--- src/rtl/gftt_pkg.sv ---
// Shared widths, FSM encoding and window types for the GFTT gradient stage.
package gftt_pkg;

  localparam int DW = 8;
  localparam int GW = DW + 3;
  localparam int PW = 2 * DW + 4;

  typedef enum logic [1:0] {
    ST_IDLE  = 2'd0,
    ST_FILL  = 2'd1,
    ST_RUN   = 2'd2,
    ST_FLUSH = 2'd3
  } state_t;

  typedef struct packed {
    logic [DW-1:0] t;
    logic [DW-1:0] m;
    logic [DW-1:0] b;
  } col_t;

  // Sobel 1-2-1 smoothing tap, zero-extended into the signed gradient width.
  function automatic logic signed [GW-1:0] wsum121(input logic [DW-1:0] a,
                                                   input logic [DW-1:0] b,
                                                   input logic [DW-1:0] c);
    logic [GW-1:0] s;
    s = {{(GW-DW){1'b0}}, a} + {{(GW-DW-1){1'b0}}, b, 1'b0} + {{(GW-DW){1'b0}}, c};
    return $signed(s);
  endfunction

endpackage

--- src/rtl/gftt_grad_prod.sv ---
// Stage 2 of the gradient pipe: structure-tensor products with aligned gx/gy,
// valid and line flags.
module gftt_grad_prod
  import gftt_pkg::*;
(
  input  logic                 clk,
  input  logic                 i_clr,
  input  logic                 i_vld,
  input  logic                 i_first,
  input  logic                 i_last,
  input  logic signed [GW-1:0] i_gx,
  input  logic signed [GW-1:0] i_gy,
  output logic                 o_vld,
  output logic                 o_first,
  output logic                 o_last,
  output logic signed [GW-1:0] o_gx,
  output logic signed [GW-1:0] o_gy,
  output logic [PW-1:0]        o_ixx,
  output logic [PW-1:0]        o_iyy,
  output logic signed [PW:0]   o_ixy
);

  logic [PW-1:0] w_gx_sq;
  logic [PW-1:0] w_gy_sq;
  logic [PW:0]   w_gx_xy;
  logic [PW:0]   w_gy_xy;
  logic [PW-1:0] w_ixx;
  logic [PW-1:0] w_iyy;
  logic [PW:0]   w_ixy;

  // Low bits of a product of sign-extended operands equal the true signed product,
  // so the result widths are chosen to hold exactly the reachable range.
  assign w_gx_sq = {{(PW-GW){i_gx[GW-1]}}, i_gx};
  assign w_gy_sq = {{(PW-GW){i_gy[GW-1]}}, i_gy};
  assign w_gx_xy = {{(PW+1-GW){i_gx[GW-1]}}, i_gx};
  assign w_gy_xy = {{(PW+1-GW){i_gy[GW-1]}}, i_gy};

  assign w_ixx = w_gx_sq * w_gx_sq;
  assign w_iyy = w_gy_sq * w_gy_sq;
  assign w_ixy = w_gx_xy * w_gy_xy;

  always_ff @(posedge clk) begin
    if (i_clr) begin
      o_vld   <= 1'b0;
      o_first <= 1'b0;
      o_last  <= 1'b0;
      o_gx    <= '0;
      o_gy    <= '0;
      o_ixx   <= '0;
      o_iyy   <= '0;
      o_ixy   <= '0;
    end else begin
      o_vld   <= i_vld;
      o_first <= i_first;
      o_last  <= i_last;
      o_gx    <= i_gx;
      o_gy    <= i_gy;
      o_ixx   <= w_ixx;
      o_iyy   <= w_iyy;
      o_ixy   <= $signed(w_ixy);
    end
  end

endmodule

--- src/rtl/gftt_grad.sv ---
// 3x3 Sobel gradient stage: column window, line FSM with replicated borders,
// registered gx/gy, then the tensor product stage.
module gftt_grad
  import gftt_pkg::*;
(
  input  logic                 clk,
  input  logic                 rst,
  input  logic                 enb,
  input  logic                 vin,
  input  logic [DW-1:0]        line0,
  input  logic [DW-1:0]        line1,
  input  logic [DW-1:0]        line2,
  input  logic                 first_smpl,
  input  logic                 last_smpl,
  output logic                 vout,
  output logic signed [GW-1:0] gx,
  output logic signed [GW-1:0] gy,
  output logic [PW-1:0]        ixx,
  output logic [PW-1:0]        iyy,
  output logic signed [PW:0]   ixy,
  output logic                 first_out,
  output logic                 last_out
);

  logic   w_clr;
  state_t r_state;
  state_t w_state_nxt;
  logic   w_load;
  logic   w_shift;
  logic   w_flush;
  logic   w_eval;
  logic   r_first_pend;

  col_t   r_c0;
  col_t   r_c1;
  col_t   w_c_in;
  col_t   w_c2;

  logic signed [GW-1:0] w_gx;
  logic signed [GW-1:0] w_gy;
  logic                 r_v1;
  logic                 r_f1;
  logic                 r_l1;
  logic signed [GW-1:0] r_gx1;
  logic signed [GW-1:0] r_gy1;

  assign w_clr  = rst | ~enb;
  assign w_c_in = {line0, line1, line2};

  // NOTE: sequential state is written with <= so every register samples the
  // pre-edge values of its neighbours, regardless of block order.
  always_ff @(posedge clk) begin
    if (w_clr) r_state <= ST_IDLE;
    else       r_state <= w_state_nxt;
  end

  // A new line start wins in any state, including the FLUSH cycle.
  // NOTE: each comb output gets a default first so no path leaves it unassigned
  // and no latch is inferred.
  always_comb begin
    w_state_nxt = r_state;
    if (vin && first_smpl) begin
      w_state_nxt = last_smpl ? ST_FLUSH : ST_FILL;
    end else begin
      case (r_state)
        ST_IDLE:        w_state_nxt = ST_IDLE;
        ST_FILL,
        ST_RUN:         if (vin) w_state_nxt = last_smpl ? ST_FLUSH : ST_RUN;
        ST_FLUSH:       w_state_nxt = ST_IDLE;
        default:        w_state_nxt = ST_IDLE;
      endcase
    end
  end

  always_comb begin
    w_load  = vin & first_smpl;
    w_shift = 1'b0;
    w_flush = 1'b0;
    case (r_state)
      ST_FILL,
      ST_RUN:   w_shift = vin & ~first_smpl;
      ST_FLUSH: w_flush = 1'b1;
      default:  ;
    endcase
    w_eval = w_shift | w_flush;
  end

  // NOTE: window columns are pure data and are always reloaded by a line start
  // before use, so they carry no reset.
  always_ff @(posedge clk) begin
    if (w_load) begin
      r_c0 <= w_c_in;
      r_c1 <= w_c_in;
    end else if (w_shift) begin
      r_c0 <= r_c1;
      r_c1 <= w_c_in;
    end
  end

  // The right column is the incoming one; on flush the last pixel is replicated.
  assign w_c2 = w_flush ? r_c1 : w_c_in;

  assign w_gx = wsum121(w_c2.t, w_c2.m, w_c2.b) - wsum121(r_c0.t, r_c0.m, r_c0.b);
  assign w_gy = wsum121(r_c0.b, r_c1.b, w_c2.b) - wsum121(r_c0.t, r_c1.t, w_c2.t);

  always_ff @(posedge clk) begin
    if (w_clr) begin
      r_first_pend <= 1'b0;
    end else if (w_load) begin
      r_first_pend <= 1'b1;
    end else if (w_eval) begin
      r_first_pend <= 1'b0;
    end
  end

  always_ff @(posedge clk) begin
    if (w_clr) begin
      r_v1  <= 1'b0;
      r_f1  <= 1'b0;
      r_l1  <= 1'b0;
      r_gx1 <= '0;
      r_gy1 <= '0;
    end else begin
      r_v1 <= w_eval;
      r_f1 <= w_eval & r_first_pend;
      r_l1 <= w_flush;
      if (w_eval) begin
        r_gx1 <= w_gx;
        r_gy1 <= w_gy;
      end
    end
  end

  gftt_grad_prod u_prod (
    .clk     (clk),
    .i_clr   (w_clr),
    .i_vld   (r_v1),
    .i_first (r_f1),
    .i_last  (r_l1),
    .i_gx    (r_gx1),
    .i_gy    (r_gy1),
    .o_vld   (vout),
    .o_first (first_out),
    .o_last  (last_out),
    .o_gx    (gx),
    .o_gy    (gy),
    .o_ixx   (ixx),
    .o_iyy   (iyy),
    .o_ixy   (ixy)
  );

endmodule

--- config.mk ---
export PLATFORM = asap7
export DESIGN_NAME = gftt_grad
export DESIGN_NICKNAME = d
export VERILOG_FILES = /design/src/rtl/gftt_pkg.sv /design/src/rtl/gftt_grad_prod.sv /design/src/rtl/gftt_grad.sv
export SDC_FILE = /design/constraint.sdc
export NUM_CORES = 1
export LEC_CHECK = 0
export BUFFER_PORTS_ARGS = -buffer_cell BUFx2_ASAP7_75t_R
export CORE_MARGIN = 3
export CORE_UTILIZATION = 25
export CORNER = WC
export DETAILED_ROUTE_END_ITERATION = 12
export SKIP_LAST_GASP = 1
export SLEW_MARGIN = 0
export SYNTH_ARGS = -nofsm -noshare
export SYNTH_HDL_FRONTEND = slang
export SYNTH_SLANG_ARGS = --single-unit
export TNS_END_PERCENT = 100
--- constraint.sdc ---
# times in ps, capacitances in fF
create_clock -name clk -period 2440 [get_ports clk]
set_input_delay 122 -clock clk [delete_from_list [all_inputs] [get_ports clk]]
set_output_delay 122 -clock clk [all_outputs]
set_load 2 [all_outputs]
# ---- Word level (Yosys, flattened, before mapping)
# Index checks and enable logic that the tools add are counted.
# W data, S select, Z words.
dict set report word_totals {
  regBits 162
  latch_bits 0
  ram_bits 0
  rom_bits 0
  input_bits 30
  output_inout_bits 86
  wordCells 65
  memories 0
}
dict set report classes {
  addsub 10
  multipliers 3
  div_mod_pow 0
  n_lt_le_gt_ge 0
  eq_ne 4
  shift 0
  mux 14
  bitwise_logic 7
  reduce_logical 6
}
# op count
set ops {}
lappend ops {{$mux W24} 5}
lappend ops {{$add A10 B8 Y11} 4}
lappend ops {{$add A8 B9 Y10} 4}
lappend ops {{$mul A11 B11 Y20} 2}
lappend ops {{$sub A11 B11 Y11} 2}
lappend ops {{$mul A11 B11 Y21} 1}
lappend ops {{$mux W2} 3}
lappend ops {{$mux W1} 5}
lappend ops {{$eq A2 B2 Y1 const B} 2}
lappend ops {{$pmux W2 S2} 1}
lappend ops {{$reduce_bool A2 Y1} 2}
lappend ops {{$reduce_or A2 Y1} 2}
lappend ops {{$and A1 B1 Y1} 3}
lappend ops {{$ne A3 B3 Y1 const B} 1}
lappend ops {{$eq A2 B1 Y1 const B} 1}
lappend ops {{$logic_not A2 Y1} 1}
lappend ops {{$not A1 Y1} 2}
lappend ops {{$or A1 B1 Y1} 2}
lappend ops {{$logic_and A1 B1 Y1} 1}

# ---- Logic depth before layout (Yosys ltp)
# Gate-level depths: netlist (run 1).
dict set report logic_depth {
  word_depth 6
  mapped_depth 25
  depth_no_buf 21
}

# ---- Hierarchy
# A second synthesis (run 1) with hierarchy kept.
dict set report hier_totals {
  cells_unflattened 2458
  hier_area_um2 286.599
}
# mod n_inst cells_per_inst area_per_inst_um2 seq_area_each_um2
set by_module_without_submodules {}
lappend by_module_without_submodules {gftt_grad_prod 1 1837 209.558 23.911}
lappend by_module_without_submodules {gftt_grad 1 621 77.041 21.870}

# ---- Worst setup path before layout (run 1)
# Ideal clock, no wire load.
dict set report synth_timing {
  kind {flip-flop to flip-flop}
  start {reg r_gy1[4]}
  end {reg u_prod.o_ixy[20]}
  setup_ps 28.1
  arrival_ps 1320.9
  required_ps 2411.9
  setup_slack_ps 1090.9
  stages_incl_launch_ff 22
  n_path_buf 3
  period_less_slack_ps 1349.1
  path_cell_list {DFFHQNx1 > BUFx2 > BUFx2 > BUFx2 > NOR2x1 > XNOR2x2 > XNOR2x2 > FAx1 > XOR2x2 > FAx1 > INVx1 > FAx1 > FAx1 > MAJx2 > AO221x1 > AOI221x1 > OR5x1 > OA211x2 > OR3x1 > OA211x2 > XNOR2x2 > AND2x2}
}
dict set report synth_between {
  elab_chain_cells 1
}
# element line
set synth_lines {}
lappend synth_lines {{from (decl)} gftt_grad.sv:45} ;# logic signed [GW-1:0] r_gy1;
lappend synth_lines {{from (signal assigned)} gftt_grad.sv:129} ;# r_gy1 <= w_gy;
lappend synth_lines {{$mul A11 B11 Y21} gftt_grad_prod.sv:40} ;# assign w_ixy = w_gx_xy * w_gy_xy;
lappend synth_lines {{to (signal assigned)} gftt_grad_prod.sv:60} ;# o_ixy <= $signed(w_ixy);
lappend synth_lines {{to (decl)} gftt_grad_prod.sv:20} ;# output logic signed [PW:0] o_ixy
# No other way between the ends.
# A chain may end at the register's enable or synchronous reset.

# ---- Final worst setup path (run 1)
dict set report layout_timing {
  start {reg r_gx1[4]}
  end {reg u_prod.o_ixy[20]}
}
dict set report layout_between {
  elab_chain_cells 1
}
# element line
set layout_lines {}
lappend layout_lines {{from (decl)} gftt_grad.sv:44} ;# logic signed [GW-1:0] r_gx1;
lappend layout_lines {{from (signal assigned)} gftt_grad.sv:128} ;# r_gx1 <= w_gx;
lappend layout_lines {{$mul A11 B11 Y21} gftt_grad_prod.sv:40}
# No other way between the ends.

==> results.md, run 1 <==
- Status: complete, no violations
- Routed wire per std cell: 2.23 um
- Post-synthesis sequential area ratio: 0.160
- Max Fclk: 0.698 GHz
- Reg-to-reg startpoint: r_gx1[4]$_SDFFE_PP0P_
- Worst Setup Path Type: reg2reg
- Sw Pwr: 0.104 mW
- Asr flop ratio synth: 0
- CP arrival: 1529 ps
- GPL Wtd Cong: 0.571
- Worst Setup SP: r_gx1[4]$_SDFFE_PP0P_
- Logic pwr share: 0.476
- Root Buffer: BUFx8
- Area Overhead vs Synth: 6.18%
- Highest routed layer: M5
- Pint: 0.182 mW
- Total power: 0.290 mW
- WL final: 6.12 mm
- First-pass GRT wire length: 9.47 mm
- Clock sink count: 155
- Final period util: 0.587
- Min Tclk post-route: 1432 ps
- CORE AREA: 1110 um^2
- Ports: 116
- Worst path max stage delay: 173 ps
- Avg Inst Size Synth: 0.116 um^2
- Leading area contributor after synthesis: FAx1
- Lkg Pwr: 4030 nW
- VDD IR-drop max: 0.000924 V
- Synthesized flop and latch total: 155
- Levels on crit path: 19
- CTS tree: built
- Clk_skew: 12.6 ps
- Clock network power share: 0.284
- Power per standard cell area: 967 nW/um^2
- Netlist area before placement: 282 um^2
- Synth top area share: 0.205
- WP buf/inv: 2
- Layout net count: 2741
- Design area: 300 um^2
- Max cap viols: 0
- Total gr overflow: 0
- Final Hold Fails: 0
- HPWL after DPL: 5.02 mm
- Finish-stage setup viols: 0
- Synth unique cells: 43
- Fraction of layout cells with a size suffix above 1: 0.340
- Synth Instances: 2428
- Post-CTS Setup Inserts: 0
- Synth top area cells: FAx1 20%, DFFHQNx1 16%, XNOR2x2 9.8%
- Delay-heaviest family, CP: adder cells
- Sw Ratio: 0.358
- Diodes inserted: 0
- Initial DRC count: 471
- Port Buffers: 113
- CP max stage cell: FAx1
- M4 wire length: 622 um
- Worst path required time: 2537 ps
- H-tree lvl count: 4
- CP endpoint: u_prod.o_ixy[20]$_SDFF_PP0_
- FF+latch area: 45.4 um^2
- Number of global-route vias before repair: 16800
- R2R cell count: 19
- Initial cell density of the core: 0.253
- Fill cell count: 5005
- Hold_buf cts: 0
- Via-to-Cell Ratio: 6.59
- Max_slew headroom: 0.176
- Final Max Tran Viols: 0
- Die ar.: 1570 um^2
- Final ANT Viol Nets: 0
- Largest net degree at the start of global routing: 39
- Max Fanout on Critical Path: 27
- Worst min path class: in2reg
- Die height: 39.6 um
- Worst-Skew Late Latency: 125 ps
- DR DRC count: 0
- Resize count post-CTS: 0
- Fin cells: 2749
- Post-synth top flop: DFFHQNx1
- Multi-input logic area: 201 um^2
- Clock Tree Buf Depth: 2
- Cells after DPL: 2717
- Most numerous cell on the critical path: FAx1
- M2 WL: 2.49 mm
- TritonCTS Buffers: 17
- Worst-Margin Slew: 264 ps
- Area of placed instances: 290 um^2
- Vias: 18100
- Unrepaired setup endpoints after global routing: false
- Worst-path clk slew: 23 ps
- Routed wl M3: 2.91 mm
- Critical path endpoint category: flip-flop
- CP startpoint kind: flip-flop
- Final setup TNS: 0 ps
- Critical path, cell by cell: BUFx2 -> NOR2x1 -> XNOR2x2 -> XNOR2x2 -> FAx1 -> XOR2x2 -> FAx1 -> INVx1 -> FAx1 -> FAx1 -> MAJx2 -> AO221x1 -> AOI221x1 -> OR5x1 -> OA211x2 -> OR3x1 -> OA211x2 -> XNOR2x2 -> AND2x2
- Drt pass-1 iters: 4
- All-Layer GR Usage: 0.0479
- Seq pwr share: 0.240
- Row count: 123
- Syn. warnings: 1
- Die Wd: 39.6 um
- Reg2reg end: u_prod.o_ixy[20]$_SDFF_PP0_
- Flop-to-flop setup slack: 1008 ps
[cell usage after synthesis, types with 34 or more instances]
cell,number
MAJx2,85
INVx1,536
AO21x1,76
OA211x2,63
NAND2x1,104
NOR2x1,243
BUFx2,163
OR2x2,86
OA21x2,42
AOI21x1,51
XOR2x2,84
AND3x1,59
OR3x1,34
FAx1,283
XNOR2x2,173
DFFHQNx1,155
AND2x2,86
[layer usage]
metal,track usage,up-vias
M7,0,-
M6,0,0
M5,0.00828,0
M4,0.0191,85
M3,0.0916,849
M2,0.114,10500
M1,-,6696
[through the flow]
step / worst slack [ps] / hold slack, ps / util
2_1_floorplan: 1091 / 71.7 / -
3_3_place_gp: 1026 / 72.6 / 0.260
3_5_place_dp: 1015 / 72.3 / 0.260
4_1_cts: 1014 / 26.4 / 0.269
5_1_grt: 933 / 27.1 / 0.269
6_report: 1008 / 34.8 / 0.269
[power by group through the flow]
stage	clock network [mW]	logic [mW]	registers (mW)
floorplan	0	0.125	0.0704
global placement	0	0.138	0.0712
detailed placement	0	0.139	0.0713
CTS	0.0839	0.139	0.0694
global route	0.0863	0.146	0.0696
finish	0.0822	0.138	0.0694
[layout by cell type (no fill, tap or decap), drive strengths merged, types with 7 or more instances in the layout]
master / count
AND2: 86
AND3: 59
AND4: 10
AO21: 76
AO221: 10
AOI21: 51
BUF: 169
CKINVDC: 8
DFFHQN: 155
FA: 283
INV: 541
MAJ: 85
NAND2: 104
NOR2: 243
NOR3: 7
OA21: 42
OA211: 63
OAI21: 17
OR2: 86
OR3: 34
OR4: 11
XNOR2: 176
XOR2: 84
[how the worst min path moves through the flow]
stage,startpoint,endpoint,slack [ps],cells past startpoint
2_1_floorplan,r_f1$_SDFF_PP0_,u_prod.o_first$_SDFF_PP0_,72,1
3_3_place_gp,r_l1$_SDFF_PP0_,u_prod.o_last$_SDFF_PP0_,73,1
3_5_place_dp,r_l1$_SDFF_PP0_,u_prod.o_last$_SDFF_PP0_,72,1
4_1_cts,line1[5],r_c1[13]$_DFFE_PP_,26,2
5_1_grt,line1[5],r_c1[13]$_DFFE_PP_,27,2
6_report,line1[5],r_c1[13]$_DFFE_PP_,35,2
[state kept, by name, summed over array words and instances, names as in the netlist]
signal / cells
r_c0: 24
r_c1: 24
u_prod.o_ixy: 21
u_prod.o_ixx: 18
u_prod.o_iyy: 18
r_gx1: 11
r_gy1: 10
u_prod.o_gx: 10
u_prod.o_gy: 10
r_state: 2
r_f1: 1
r_first_pend: 1
r_l1: 1
r_v1: 1
u_prod.o_first: 1
u_prod.o_last: 1
u_prod.o_vld: 1
[kinds of logic (layout without fill, tap and decap cells)]
family | after synthesis | after routing | share of synthesized area
buf+inv | 706 | 718 | 0.128
simple gates | 651 | 651 | 0.206
fa+ha+maj | 368 | 368 | 0.244
compound gates | 287 | 287 | 0.114
xor+xnor | 260 | 260 | 0.148
flops | 155 | 155 | 0.160
other cells | 1 | 2 | 0.000155
[layout make-up]
type,count,area share
multi-input cells,1566,0.671
flip-flops and latches,155,0.152
inverters,538,0.0787
repair buffers,148,0.0361
well taps,308,0.0300
clock buffers,21,0.0225
clock inverters,11,0.0102
tie cells,2,0.000292
(Power assumes the default switching activity.)
==> inputs of run 2 (changes only) <==
==> constraint.sdc (replaced) <==
# times in ps, capacitances in fF
create_clock -name clk -period 1489 [get_ports clk]
set_input_delay 74.45 -clock clk [delete_from_list [all_inputs] [get_ports clk]]
set_output_delay 74.45 -clock clk [all_outputs]
set_load 2 [all_outputs]
==> run 2 against run 1 <==
Against the previous run:
- count of clock-buffer cells in the layout fell by 3
- die area stayed put
- worst setup slack got worse by 890 ps
- design area grew 0.94%
- first-iteration DRC count up 1.3%
- sequential cell count did not move
- utilization is 0.25 points higher
- sequential share of layout area decreased by 0.14 points
- non-clock buffer count is 30 higher
- via count rose by 0.52%
- cell count increased by 1.1%
- clock skew increased by 2.4 ps
==> results.md, run 2 (synthesis results as in run 1) <==
- DR DRC count: 0 (unchanged)
- Number of global-route vias before repair: 17000 (+1.3%)
- Sw Ratio: 0.369 (+0.0108)
- Worst path required time: 1585 ps (-952 ps)
- Lkg Pwr: 4060 nW (+0.89%)
- Min Tclk post-route: 1366 ps (-65.8 ps)
- Ports: 116 (unchanged)
- Seq pwr share: 0.245 (+0.005)
- Final Max Tran Viols: 0 (unchanged)
- Clock Tree Buf Depth: 2 (unchanged)
- Hold Path Cell Cnt: 3 (+1)
- Clock network power share: 0.280 (-0.004)
- Flop-to-flop setup slack: 123 ps (-885 ps)
- Total power: 0.465 mW (+61%)
- Fin cells: 2779 (+1.1%)
- Largest net degree at the start of global routing: 40 (+2.6%)
- Max Fclk: 0.732 GHz (+4.8%)
- TritonCTS Buffers: 17 (unchanged)
- Root Buffer: BUFx8
- Vias: 18200 (+0.52%)
- Final period util: 0.917 (+0.331)
- Min-delay src: line0[1]
- Worst-Margin Slew: 247 ps (-16.9 ps)
- Most frequent cells in the layout: 536 x INVx1, 283 x FAx1, 243 x NOR2x1
- Worst Setup Path Type: reg2reg
- Finish-stage setup viols: 0 (unchanged)
- CP arrival: 1462 ps (-67 ps)
- Most common cell after layout, fill and taps aside: INVx1
- Fill cell count: 5019 (+0.28%)
- Die ar.: 1570 um^2 (unchanged)
- GPL Wtd Cong: 0.565 (-1.1%)
- Pint: 0.289 mW (+59%)
- CTS tree: built
- Max Fanout on Critical Path: 19 (-30%)
- H-tree lvl count: 4 (unchanged)
- CORE AREA: 1110 um^2 (unchanged)
- Layout net count: 2771 (+1.1%)
- Worst-path clk slew: 24 ps (about the same)
- Drt pass-1 iters: 4 (unchanged)
- CP startpoint kind: flip-flop
- All-Layer GR Usage: 0.0472 (-0.000742)
- Most numerous cell on the critical path: FAx1
- Delay-heaviest family, CP: adder cells
- Sw Pwr: 0.171 mW (+65%)
- Total gr overflow: 0 (unchanged)
- Row count: 123 (unchanged)
- Critical path, cell by cell: BUFx2 -> NOR2x1 -> MAJx2 -> FAx1 -> XOR2x2 -> FAx1 -> INVx1 -> FAx1 -> FAx1 -> MAJx2 -> AO221x1 -> AOI221x1 -> OR5x1 -> OA211x2 -> OR3x1 -> OA211x2 -> XNOR2x2 -> AND2x2
- WP buf/inv: 2 (unchanged)
- Routed wire per std cell: 2.18 um (-2.3%)
- Max cap viols: 0 (unchanged)
- Logic pwr share: 0.476 (about the same)
- Worst min path class: in2reg
- Port Buffers: 113 (unchanged)
- Initial cell density of the core: 0.253 (unchanged)
- Worst path max stage delay: 170 ps (-3 ps)
- Initial DRC count: 477 (+1.3%)
- Clk_skew: 15.0 ps (+2.43 ps)
- Final setup TNS: 0 ps (unchanged)
- Die Wd: 39.6 um (unchanged)
- Worst-Skew Late Latency: 127 ps (+2 ps)
- Reg-to-reg startpoint: r_gx1[4]$_SDFFE_PP0P_
- Status: complete, no violations
- First-pass GRT wire length: 9.37 mm (-1.1%)
- Area Overhead vs Synth: 7.18%
- VDD IR-drop max: 0.00126 V (+37%)
- HPWL after DPL: 4.98 mm (-0.88%)
- Diodes inserted: 0 (unchanged)
- Max_slew headroom: 0.229 (+0.0528)
- WL final: 6.05 mm (-1.2%)
- Die height: 39.6 um (unchanged)
- Clock sink count: 155 (unchanged)
- Cells after DPL: 2724 (+0.26%)
- Final Util: 0.272 (+0.00254)
- Fraction of layout cells with a size suffix above 1: 0.348 (+0.00801)
- CP max stage cell: FAx1
- Reg2reg end: u_prod.o_ixy[20]$_SDFF_PP0_
- R2R cell count: 18 (-1)
- Hold EP: r_c1[17]$_DFFE_PP_
- Largest regs: r_c0: 24 flops, r_c1: 24 flops, u_prod.o_ixy: 21 flops
- Final Hold Fails: 0 (unchanged)
- Via-to-Cell Ratio: 6.55 (-0.56%)
- Final ANT Viol Nets: 0 (unchanged)
- Critical path endpoint category: flip-flop
- Fin Hold WS: 8.95 ps (-25.9 ps)
- Power per standard cell area: 1540 nW/um^2 (+59%)
- Unrepaired setup endpoints after global routing: false
-- run 2: cell types whose count changed in the layout (fill, tap and decap cells not counted), sizes merged --
cell and change:
BUF +27, INV -1, CKINVDC +4
-- run 2: worst max path at each step --
stage                           from                          end  slack [ps]  depth (start not counted)
4_1_cts        r_gx1[4]$_SDFFE_PP0P_  u_prod.o_ixy[20]$_SDFF_PP0_         121                         18
2_1_floorplan  r_gy1[4]$_SDFFE_PP0P_  u_prod.o_ixy[20]$_SDFF_PP0_         140                         21
3_5_place_dp   r_gx1[4]$_SDFFE_PP0P_  u_prod.o_ixy[20]$_SDFF_PP0_         121                         18
3_3_place_gp   r_gx1[4]$_SDFFE_PP0P_  u_prod.o_ixy[20]$_SDFF_PP0_         130                         18
5_1_grt        r_gx1[4]$_SDFFE_PP0P_  u_prod.o_ixy[20]$_SDFF_PP0_          64                         18
6_report       r_gx1[4]$_SDFFE_PP0P_  u_prod.o_ixy[20]$_SDFF_PP0_         123                         18
-- run 2: metrics by stage --
step           setup slack (ps)  instance area (um^2)
2_1_floorplan               140                   282
3_3_place_gp                130                   291
3_5_place_dp                121                   291
4_1_cts                     121                   302
5_1_grt                    64.2                   302
6_report                    123                   302
-- run 2: power groups by stage --
stage | clock network [mW] | registers (mW) | logic, mW
2_1_floorplan | 0 | 0.115 | 0.202
3_3_place_gp | 0 | 0.117 | 0.221
3_5_place_dp | 0 | 0.117 | 0.222
4_1_cts | 0.133 | 0.114 | 0.223
5_1_grt | 0.137 | 0.114 | 0.235
6_report | 0.130 | 0.114 | 0.221
-- run 2: timing repair --
| item | 4_1_cts | 5_1_grt |
|---|---|---|
| gates resized for setup | 0 | 0 |
| hold buffers | 23 | 0 |
| endpoints found under the hold margin | 23 | 0 |
| setup buffers | 0 | 0 |
-- run 2: routing by layer --
metal	GRT usage	routed length, um	part of all wire	vias up
M7	0	0	0	-
M4	0.0172	564	0.093	80
M2	0.113	2480	0.41	10500
M1	-	-	-	6751
M6	0	0	0	0
M3	0.0914	2920	0.48	848
M5	0.00746	80	0.013	0
-- run 2: final cells by class --
type	instances	area [um^2]	share of cell area
clock buffer	18	5.74	0.0190
clock inverter	14	4.40	0.0146
inverter	538	23.6	0.0780
multi-input combinational	1566	201	0.664
sequential	155	45.4	0.150
tap	308	8.98	0.0297
tie	2	0.0875	0.000289
timing repair buffer	178	13.3	0.0439
-- run 2: tightest hold or removal path, delay by kind of cell --
family | cells | cell delay (ps)
AOI/OAI and AO/OA | 1 | 26
and+or+nand+nor | 1 | 26
buffers and inverters | 1 | 30
==> inputs of run 3 (changes only) <==
--- a/config.mk
+++ b/config.mk
@@ -6,10 +6,13 @@
 export NUM_CORES = 1
 export LEC_CHECK = 0
 export BUFFER_PORTS_ARGS = -buffer_cell BUFx2_ASAP7_75t_R
+export CELL_PAD_IN_SITES_DETAIL_PLACEMENT = 0
+export CELL_PAD_IN_SITES_GLOBAL_PLACEMENT = 1
 export CORE_MARGIN = 3
 export CORE_UTILIZATION = 25
 export CORNER = WC
 export DETAILED_ROUTE_END_ITERATION = 12
+export PLACE_DENSITY_LB_ADDON = 0.1
 export SKIP_LAST_GASP = 1
 export SLEW_MARGIN = 0
 export SYNTH_ARGS = -nofsm -noshare
==> run 3 against run 2 <==
Against the previous run:
- global-route usage rose by 0.75 points
- worst hold slack improved by 0.94 ps
- sequential cell count did not move
- die area did not move
- worst setup slack got worse by 6.6 ps
- cell count rose by 0.86%
- maximum frequency fell by 0.48%
- count of clock-buffer cells in the layout did not move
- first-iteration DRC count fell by 17%
- critical path depth rose by 1
- routed wire length rose by 15%
- sequential share of layout area fell by 0.095 points
==> results.md, run 3 (synthesis results as in run 1) <==
- Fraction of layout cells with a size suffix above 1: 0.355 (+0.00667)
- Worst path max stage delay: 178 ps (+7 ps)
- Power per standard cell area: 1540 nW/um^2 (about the same)
- FF+latch area: 45.4 um^2 (about the same)
- Total power: 0.468 mW (+0.61%)
- Delay-heaviest family, CP: adder cells
- Via-to-Cell Ratio: 6.49 (-0.85%)
- Area Overhead vs Synth: 7.90%
- Final period util: 0.922 (+0.00440)
- Final setup TNS: 0 ps (unchanged)
- CORE AREA: 1110 um^2 (unchanged)
- M2 Resource Use GR: 0.127 (+0.0137)
- TritonCTS Buffers: 17 (unchanged)
- Worst-path clk slew: 23 ps (about the same)
- Most frequent cells in the layout: 536 x INVx1, 283 x FAx1, 243 x NOR2x1
- CP arrival: 1469 ps (+8 ps)
- Max Fclk: 0.728 GHz (-0.48%)
- Worst Setup SP: r_gx1[2]$_SDFFE_PP0P_
- Ports: 116 (unchanged)
- Final ANT Viol Nets: 0 (unchanged)
- DR DRC count: 0 (unchanged)
- Critical path endpoint category: flip-flop
- Critical path, cell by cell: BUFx3 -> NOR2x1 -> XNOR2x2 -> XNOR2x2 -> FAx1 -> XOR2x2 -> FAx1 -> INVx1 -> FAx1 -> MAJx2 -> OA221x2 -> OA222x2 -> OA21x2 -> MAJx2 -> MAJx2 -> AO21x1 -> AO22x1 -> XNOR2x2 -> AND2x2
- Max Fanout on Critical Path: 24 (+5)
- First-pass GRT wire length: 10.6 mm (+13%)
- Status: complete, no violations
- Vias: 18200 (+0.011%)
- H-tree lvl count: 4 (unchanged)
- Die Wd: 39.6 um (unchanged)
- Multi-input logic area: 201 um^2 (unchanged)
- Min-delay src: rst
- CP startpoint kind: flip-flop
- M4 Use GR: 0.0152 (-0.00199)
- Most common cell after layout, fill and taps aside: INVx1
- Clock sink count: 155 (unchanged)
- Worst min path class: in2reg
- Row count: 123 (unchanged)
- Layout net count: 2795 (+0.87%)
- Worst-Margin Slew: 247 ps (+0.317 ps)
- Die height: 39.6 um (unchanged)
- Largest net degree at the start of global routing: 48 (+20%)
- WP buf/inv: 2 (unchanged)
- Port Buffers: 113 (unchanged)
- Clock Tree Buf Depth: 2 (unchanged)
- Final Hold Fails: 0 (unchanged)
- Reg-to-reg startpoint: r_gx1[2]$_SDFFE_PP0P_
- Finish-stage setup viols: 0 (unchanged)
- Min Tclk post-route: 1373 ps (+6.56 ps)
- Unrepaired setup endpoints after global routing: false
- VDD IR-drop max: 0.00116 V (-8.5%)
- Initial cell density of the core: 0.253 (unchanged)
- Total gr overflow: 0 (unchanged)
- M3 usage in global routing: 0.112 (+0.0206)
- Routed wire per std cell: 2.49 um (+14%)
- CTS tree: built
- Diodes inserted: 0 (unchanged)
- WL final: 6.98 mm (+15%)
- Max_slew headroom: 0.228 (-0.000992)
- HPWL after DPL: 5.77 mm (+16%)
- Clk_skew: 24.3 ps (+9.31 ps)
- All-Layer GR Usage: 0.0546 (+0.00746)
- CP max stage cell: FAx1
- Die ar.: 1570 um^2 (unchanged)
- Number of global-route vias before repair: 17900 (+5.1%)
- Root Buffer: BUFx8
- Worst Setup Path Type: reg2reg
- Largest regs: r_c0: 24 flops, r_c1: 24 flops, u_prod.o_ixy: 21 flops
- Global route hottest layer: M2
- Final Max Tran Viols: 0 (unchanged)
- Max cap viols: 0 (unchanged)
- Lkg Pwr: 4100 nW (+0.75%)
- Worst path required time: 1586 ps (about the same)
- GPL Wtd Cong: 0.554 (-2.0%)
- Fill cell count: 5322 (+6.0%)
- Initial DRC count: 395 (-17%)
- Drt pass-1 iters: 4 (unchanged)
- Worst-Skew Late Latency: 135 ps (+8 ps)
run 3: tightest hold or removal path, cell delays in order:
cell and delay [ps]:
BUFx2 19, INVx1 36, AND3x1 38
run 3: power breakdown:
group	internal, mW	total [mW]	switching (mW)
logic	0.111	0.223	0.109
clock network	0.0739	0.131	0.0570
registers	0.106	0.114	0.00750
run 3: layer usage:
layer | share of wire | wire [um] | vias to the layer above
M7 | 0 | 0 | -
M6 | 0 | 0 | 0
M5 | 0.018 | 128 | 0
M4 | 0.051 | 353 | 102
M3 | 0.50 | 3500 | 554
M2 | 0.43 | 3000 | 10700
M1 | - | - | 6798
run 3: area by class of cell:
type,count,share of cell area
well taps,308,0.0295
clock buffers,18,0.0189
repair buffers,202,0.0495
flip-flops and latches,155,0.149
tie cells,2,0.000287
clock inverters,14,0.0152
inverters,538,0.0775
multi-input cells,1566,0.660
run 3: stage by stage:
stage	setup slack, ps	util	area, um^2	std cells	hold WS (ps)
2_1_floorplan	140	-	282	2429	71.7
3_3_place_gp	128	0.261	291	2732	73.7
3_5_place_dp	117	0.261	291	2732	72.5
4_1_cts	111	0.273	304	2803	0.477
5_1_grt	63.5	0.273	304	2803	1.42
6_report	116	0.273	304	2803	9.90
run 3: final timing paths:
| kind | cells after the start | end | slack [ps] |
|---|---|---|---|
| setup / recovery | 19 | u_prod.o_ixx[18]$_SDFF_PP0_ | 116 |
| setup reg to reg | 19 | u_prod.o_ixx[18]$_SDFF_PP0_ | 116 |
| hold reg to reg | 1 | u_prod.o_vld$_SDFF_PP0_ | 72 |
| hold / removal | 3 | u_prod.o_gy[7]$_SDFF_PP0_ | 10 |
run 3: repair_timing:
item	CTS	global route
hold buffers	39	0
gates resized for setup	0	0
setup buffers	0	0
hold endpoints to repair	33	0
